===== src/rtl/alu_function_sequencer.sv =====
// Drives the {f1,f2,f3} function code to the relay ALU decode tree, holds it through a
// settle interval, strobes the destination load and optionally captures flags (ALU_FLAG_CAPTURE_EN).
module alu_function_sequencer #(
    parameter int SETTLE_CYCLES = 4,
    parameter int LOAD_CYCLES   = 2
) (
    input  logic       clk,
    input  logic       rst_n,
    input  logic       start,
    input  logic [2:0] opcode,
    input  logic       dest,
    input  logic [7:0] alu_result,
    input  logic       alu_carry,
    output logic [2:0] f,
    output logic       ld_a,
    output logic       ld_d,
    output logic       ld_cond,
    output logic       flag_z,
    output logic       flag_c,
    output logic       flag_s,
    output logic       busy,
    output logic       done
);

    localparam int MAX_CYC = (SETTLE_CYCLES > LOAD_CYCLES) ? SETTLE_CYCLES : LOAD_CYCLES;
    localparam int CNT_W   = $clog2(MAX_CYC + 1);

    localparam logic [2:0] OP_ADD  = 3'b111;
    localparam logic [2:0] OP_INC  = 3'b011;
    localparam logic [2:0] OP_NULL = 3'b000;

    typedef enum logic [1:0] {IDLE, SETTLE, LOAD, DONE} state_t;

    state_t           state, state_nxt;
    logic [CNT_W-1:0] cnt, cnt_nxt;
    logic [2:0]       op_q, op_nxt;
    logic             dest_q, dest_nxt;
    logic             cap;
    logic             drive_f, strobe;

    always_ff @(posedge clk or negedge rst_n) begin
        if (!rst_n) begin
            state  <= IDLE;
            cnt    <= '0;
            op_q   <= OP_NULL;
            dest_q <= 1'b0;
        end else begin
            state  <= state_nxt;
            cnt    <= cnt_nxt;
            op_q   <= op_nxt;
            dest_q <= dest_nxt;
        end
    end

    always_comb begin
        state_nxt = state;
        cnt_nxt   = cnt;
        op_nxt    = op_q;
        dest_nxt  = dest_q;
        cap       = 1'b0;
        case (state)
            IDLE: if (start) begin
                op_nxt    = opcode;
                dest_nxt  = dest;
                cnt_nxt   = CNT_W'(SETTLE_CYCLES - 1);
                state_nxt = SETTLE;
            end
            SETTLE: if (cnt == '0) begin
                cnt_nxt   = CNT_W'(LOAD_CYCLES - 1);
                state_nxt = LOAD;
            end else begin
                cnt_nxt = cnt - CNT_W'(1);
            end
            LOAD: if (cnt == '0) begin
                cap       = (op_q != OP_NULL);
                state_nxt = DONE;
            end else begin
                cnt_nxt = cnt - CNT_W'(1);
            end
            DONE:    state_nxt = IDLE;
            default: state_nxt = IDLE;
        endcase
    end

    // Outputs are registered from the next state so they line up exactly with state entry.
    assign drive_f = (state_nxt == SETTLE) || (state_nxt == LOAD);
    assign strobe  = (state_nxt == LOAD) && (op_nxt != OP_NULL);

    always_ff @(posedge clk or negedge rst_n) begin
        if (!rst_n) begin
            f    <= 3'b000;
            ld_a <= 1'b0;
            ld_d <= 1'b0;
            busy <= 1'b0;
            done <= 1'b0;
        end else begin
            f    <= drive_f ? op_nxt : 3'b000;
            ld_a <= strobe && !dest_nxt;
            ld_d <= strobe && dest_nxt;
            busy <= (state_nxt != IDLE);
            done <= (state_nxt == DONE);
        end
    end

`ifdef ALU_FLAG_CAPTURE_EN
    always_ff @(posedge clk or negedge rst_n) begin
        if (!rst_n) begin
            ld_cond <= 1'b0;
            flag_z  <= 1'b0;
            flag_c  <= 1'b0;
            flag_s  <= 1'b0;
        end else begin
            ld_cond <= strobe;
            if (cap) begin
                flag_z <= (alu_result == 8'h00);
                flag_s <= alu_result[7];
                // Carry is only meaningful for the arithmetic codes; logic ops leave it alone.
                if (op_q == OP_ADD || op_q == OP_INC) flag_c <= alu_carry;
            end
        end
    end
`else
    logic unused_flag_inputs;
    assign unused_flag_inputs = ^{alu_result, alu_carry, cap};
    assign ld_cond = 1'b0;
    assign flag_z  = 1'b0;
    assign flag_c  = 1'b0;
    assign flag_s  = 1'b0;
`endif

endmodule


===== config.mk =====
export PLATFORM = asap7
export DESIGN_NAME = alu_function_sequencer
export DESIGN_NICKNAME = d
export VERILOG_FILES = /design/src/rtl/alu_function_sequencer.sv
export SDC_FILE = /design/constraint.sdc
export NUM_CORES = 1
export LEC_CHECK = 0
export ABC_AREA = 1
export BUFFER_PORTS_ARGS = -buffer_cell BUFx2_ASAP7_75t_R
export CAP_MARGIN = 20
export CORE_MARGIN = 1
export CORE_UTILIZATION = 45
export CORNER = TC
export DETAILED_ROUTE_END_ITERATION = 16
export GPL_TIMING_DRIVEN = 0
export MAX_ROUTING_LAYER = M5
export PLACE_DENSITY = 0.78
export SKIP_LAST_GASP = 1
export SYNTH_ARGS = -nofsm -noshare
export SYNTH_HDL_FRONTEND = slang
export SYNTH_SLANG_ARGS = --single-unit

===== constraint.sdc =====
# times in ps, capacitances in fF
create_clock -name clk -period 210 [get_ports clk]
set_input_delay 21 -clock clk [delete_from_list [all_inputs] [get_ports clk]]
set_output_delay 21 -clock clk [all_outputs]
set_load 0.5 [all_outputs]

==> out/metrics.csv, run 1 <==
metric,value,unit
ys_seq_elements,16,
cts_tree,done,
pre_cts_ws,-30.5,ps
wirelength,187,um
syn_to_final_growth,41.4,%
timing.final.crit_share,1.04,
seq_area_frac_synth,0.506,
track_usage,0.0690,
die_area,51.3,um^2
die_x,7.16,um
yosys.area.top_type,DFFASRHQNx1,
violations,negative setup slack,
place_hpwl,135,um
place_inst,148,
end_kind,flop,
instances_no_fill,168,
r2r-start,state[1],
critical_path_class,reg -> reg,
path_max_fanout,5,
synthTopCellsByArea,"DFFASRHQNx1 51%, INVx1 6.2%, OAI21x1 5.8%, AOI21x1 4.9%, NAND2x1 4.4%",
fill_cells,127,
fmax,4.57,GHz
outcome,"complete, but fails checks",
clock_latency,43,ps
die_h,7.16,um
grt_pass1_vias,799,
avgViaCountPerCell,4.70,
synthSimpleGateAreaFrac,0.196,
rrSetupSlack,-9,ps
min_to,op_q[2],
rsz0062_at_grt,yes,
layout_setup_ws,-8.75,ps
regToRegEndpoint,cnt[1],
seq_area,6.07,um^2
grt-ovfl-total,0,
clockBufferDepth,2,
min_period,219,ps
holdCritStartpoint,opcode[2],
n_antenna_cell,0,
fin_skew,3.33,ps
drive_above_1_share,0.402,
final_nets,149,
power.leakage,11.6,nW
synth_fa_ha_area_frac,0,
hold_path.class,in -> reg,
clock-sinks,16,
ir_drop,11400,uV
initial_core_util,0.481,
wl_per_cell,1.11,um
netlist_area,12.0,um^2
multi_input_area,4.58,um^2
cts_buffers,3,
critPathLaunchType,flop,
hold_depth,3,
synth_warnings,1,
drc,0,
drtIter0Drc,24,
synth.distinct_cells,21,
startpoint,state[1],
powerDensity,30300,mW/mm^2
htree_levels,1,
port_buffers,13,
wl_m2,56,um
cap_violations,0,
required,236,ps
core,24.9,um^2
syn_avg_cell_area,0.148,um^2
io_pins,27,
slew-limit-headroom,0.788,
grt_pass1_wl,336,um
synth_comb_area_leader,simple AND/OR/NAND/NOR gates,
synth_compound_area_frac,0.159,
grt_max_degree,17,
routed.top_layer,M5,
syn-instance-count,81,
tightest_slew,67.9,ps
clockRootBuffer,BUFx2,
dr_wl_m3,98,um
drtPass1Iterations,2,
layout_common_cells,"24 x BUFx2, 17 x INVx1, 16 x DFFASRHQNx1, 16 x TIEHIx1, 11 x BUFx3",
clk_pin_slew,28,ps
reg2reg_depth,8,
num_rows,18,
final_common_cell,BUFx2,
hold_violations,0,
ant_nets,0,
slew_violations,0,
setup_violations,8,
synthXorXnorAreaFrac,0,
synth_top_area_frac,0.506,
dr_wl_m4,22,um
arrival,245,ps
vias,789,
gp_congestion,0.502,
## sequential cells by signal (all words and copies together), names as in the netlist
register,cells
dest_q,1
state,2
cnt,3
done,1
busy,1
ld_a,1
op_q,3
ld_d,1
f,3
## per-stage QoR
stage / area (um^2) / utilization / setup TNS [ps] / hold slack, ps / power, mW
2_1_floorplan: 12.9 / - / -94.4 / -0.163 / 0.352
3_3_place_gp: 14.9 / 0.598 / -164 / 30.3 / 0.381
3_5_place_dp: 14.9 / 0.598 / -182 / 31.1 / 0.385
4_1_cts: 16.9 / 0.680 / -9.39 / 6.78 / 0.511
5_1_grt: 16.9 / 0.680 / -89.7 / 5.91 / 0.533
6_report: 16.9 / 0.680 / -32.2 / 7.61 / 0.513
## how the worst max path moves through the flow
stage	to	cells after the start
after floorplan	cnt[1]	8
after global placement	cnt[1]	8
after detailed placement	cnt[1]	8
after CTS	cnt[1]	8
after global routing	cnt[1]	8
final	cnt[1]	8
## critical path, stage by stage, from the launching register on
cell	delay [ps]
DFFASRHQNx1	76
INVx3	18
NOR2x2	17
INVx4	10
NAND2x2	11
AO21x1	19
BUFx6f	20
NAND2x2	14
AOI21x1	14
## layer usage
layer,GRT usage,up-vias
M1,-,318
M2,0.0962,405
M3,0.115,51
M4,0.0165,15
M5,0.0304,0
M6,-,0
M7,-,-
## cells in the mapped netlist, drive strengths merged
| master | number |
|---|---|
| TIEHI | 1 |
| BUF | 7 |
| NAND2 | 9 |
| NAND3 | 3 |
| TIELO | 1 |
| AOI211 | 2 |
| OAI21 | 6 |
| OA21 | 1 |
| AO21 | 2 |
| AOI21 | 5 |
| DFFASRHQN | 16 |
| INV | 19 |
| OR2 | 2 |
| AND3 | 3 |
| NOR2 | 4 |
## cell families (layout without fill, tap and decap cells)
kind of cell | count (synthesis) | after routing
AOI/OAI and AO/OA | 16 | 16
buffers and inverters | 26 | 59
DFF | 16 | 16
other | 2 | 20
and+or+nand+nor | 21 | 21
## cell type report
class | instances | share of cell area
sequential | 16 | 0.358
multi-input combinational | 37 | 0.270
timing repair buffer | 29 | 0.142
tap | 36 | 0.0620
inverter | 19 | 0.0534
tie | 20 | 0.0516
buffer | 7 | 0.0396
clock buffer | 4 | 0.0232
## report_power, final
part	internal (mW)	total, mW	switching [mW]	leakage, nW
Clock	0.0306	0.0583	0.0277	0.443
Sequential	0.132	0.148	0.0166	2.67
Combinational	0.141	0.306	0.165	8.47
Total	0.304	0.513	0.209	11.6
## timing repair
| action | in CTS | in global routing |
|---|---|---|
| hold endpoints to repair | 18 | 0 |
| hold buffers | 4 | 0 |
| gates cloned | 0 | 0 |
| setup endpoints to repair | 10 | 8 |
| setup buffers | 12 | 0 |
| pin swaps | 4 | 6 |
| gates resized for setup | 2 | 0 |
No activity file was read; power rests on OpenSTA's default activity.
==> run 2, diff against run 1 <==
--- a/config.mk
+++ b/config.mk
@@ -11,10 +11,12 @@
 export CORE_MARGIN = 1
 export CORE_UTILIZATION = 45
 export CORNER = TC
+export CTS_CLUSTER_DIAMETER = 10
 export DETAILED_ROUTE_END_ITERATION = 16
 export GPL_TIMING_DRIVEN = 0
 export MAX_ROUTING_LAYER = M5
 export PLACE_DENSITY = 0.78
+export REMOVE_ABC_BUFFERS = 1
 export SKIP_LAST_GASP = 1
 export SYNTH_ARGS = -nofsm -noshare
 export SYNTH_HDL_FRONTEND = slang
==> out/metrics.csv, run 2 (synthesis results as in run 1) <==
metric,value,unit,change
outcome,"complete, but fails checks",,
violations,negative setup slack,,
critical_path_class,reg -> reg,,
num_rows,18,,unchanged
instances_no_fill,158,,-6.0%
hold_violations,0,,unchanged
powerDensity,29400,mW/mm^2,-2.8%
vias,753,,-4.6%
tightest_slew,68.1,ps,+0.233 ps
grt-ovfl-total,0,,unchanged
fin_skew,3.54,ps,+0.208 ps
slew_violations,0,,unchanged
place_inst,141,,-4.7%
critPathLaunchType,flop,,
die_h,7.16,um,unchanged
place_hpwl,131,um,-3.3%
clk_pin_slew,27,ps,about the same
cts_tree,done,,
arrival,247,ps,+2 ps
cts_buffers,3,,unchanged
wl_per_cell,1.14,um,+2.3%
die_area,51.3,um^2,unchanged
ant_nets,0,,unchanged
die_x,7.16,um,unchanged
wl_m2,60,um,+7.1%
hold_path.class,in -> async,,
clockBufferDepth,2,,unchanged
power.total,0.465,mW,-9.3%
grt_max_degree,17,,unchanged
drc,0,,unchanged
timing.final.crit_share,1.00,,-0.0398
worst-path-buf-inv,2,,-1
gp_congestion,0.488,,-2.7%
cp.depth,7,,-1
reg2reg_depth,7,,-1
end_kind,flop,,
power.leakage,9.70,nW,-16%
fmax,4.75,GHz,+4.0%
ir_drop,10700,uV,-6.2%
n_antenna_cell,0,,unchanged
port_buffers,13,,unchanged
layout_common_cells,"20 x BUFx2, 17 x INVx1, 16 x DFFASRHQNx1, 16 x TIEHIx1, 8 x BUFx3",,
final_nets,140,,-6.0%
cp_cell_sequence,INVx3 > NOR2x2 > INVx4 > NAND2x2 > AO21x2 > NAND2x2 > AOI21x1,,
worst_path_largest_cell_delay,76,ps,about the same
avgViaCountPerCell,4.77,,+1.5%
final_common_cell,BUFx2,,
grt_pass1_wl,312,um,-7.1%
track_usage,0.0632,,-0.00587
rsz0062_at_grt,yes,,
critPathMostFrequentCell,NAND2x2,,
clock_latency,43,ps,about the same
setup_violations,1,,-7
dr_wl_m3,90,um,-8.2%
slew-limit-headroom,0.787,,about the same
wirelength,180,um,-3.7%
drive_above_1_share,0.352,,-0.0491
dr_wl_m4,19,um,-14%
slowest_stage,DFFASRHQNx1,,
cap_violations,0,,unchanged
drtIter0Drc,13,,-46%
path_max_fanout,5,,unchanged
io_pins,27,,unchanged
cp_top_family,flip-flops,,
clock-sinks,16,,unchanged
drtPass1Iterations,2,,unchanged
clockRootBuffer,BUFx2,,
syn_to_final_growth,31.9,%,
layout_setup_ws,-0.388,ps,+8.37 ps
required,247,ps,+11 ps
htree_levels,1,,unchanged
initial_core_util,0.481,,unchanged
reg_top3,"cnt x3, f x3, op_q x3",,
grt_pass1_vias,767,,-4.0%
min_period,210,ps,-8.37 ps
core,24.9,um^2,unchanged
-- run 2: what timing repair did --
action / in CTS / in global routing
hold buffers: 4 / 0
pin swaps: 2 / 6
hold endpoints to repair: 18 / 0
setup buffers: 8 / 2
gates resized for setup: 3 / 0
setup endpoints to repair: 10 / 6
-- run 2: per-stage QoR --
step                      instance area (um^2)   util  hold WS, ps  setup TNS [ps]  setup WS (ps)
final                                     15.8  0.634         9.54          -0.388         -0.388
after global routing                      15.8  0.634         10.9           -20.3          -6.28
after CTS                                 15.6  0.627         10.4               0          0.735
after detailed placement                  14.1  0.565         30.7            -219          -37.0
after global placement                    14.1  0.565         30.5            -196          -34.6
after floorplan                           12.1      -       -0.163            -106          -21.9
-- run 2: final timing paths --
| path | endpoint | start | slack [ps] |
|---|---|---|---|
| worst max-delay path | cnt[0] | state[1] | -0.4 |
| worst min-delay path | op_q[2] | rst_n | 10 |
| worst max register to register | cnt[0] | state[1] | -0.4 |
| worst min register to register | op_q[0] | op_q[0] | 66 |
| max in group asynchronous | busy | rst_n | 178 |
| min in group clk | op_q[2] | opcode[2] | 10 |
-- run 2: area by class of cell --
cell class / count / area [um^2]
fill: 131 / 9.13
timing repair buffer: 27 / 2.23
tap: 36 / 1.05
sequential: 16 / 6.07
clock buffer: 3 / 0.219
tie: 20 / 0.875
multi-input combinational: 37 / 4.46
inverter: 19 / 0.904
-- run 2: tightest hold or removal path, delay by kind of cell --
family | cells | cell delay (ps)
buf+inv | 3 | 68
-- run 2: where the power goes --
group | switching (mW) | internal (mW)
sequential | 0.0162 | 0.132
clock | 0.0259 | 0.0149
combinational | 0.155 | 0.121
total | 0.198 | 0.267
-- run 2: per-layer routing --
layer / track usage / vias to the layer above / share of wire
M6: - / 0 / 0
M2: 0.0976 / 398 / 0.33
M1: - / 300 / -
M3: 0.0950 / 46 / 0.50
M5: 0.0313 / 0 / 0.050
M7: - / - / 0
M4: 0.0149 / 9 / 0.11
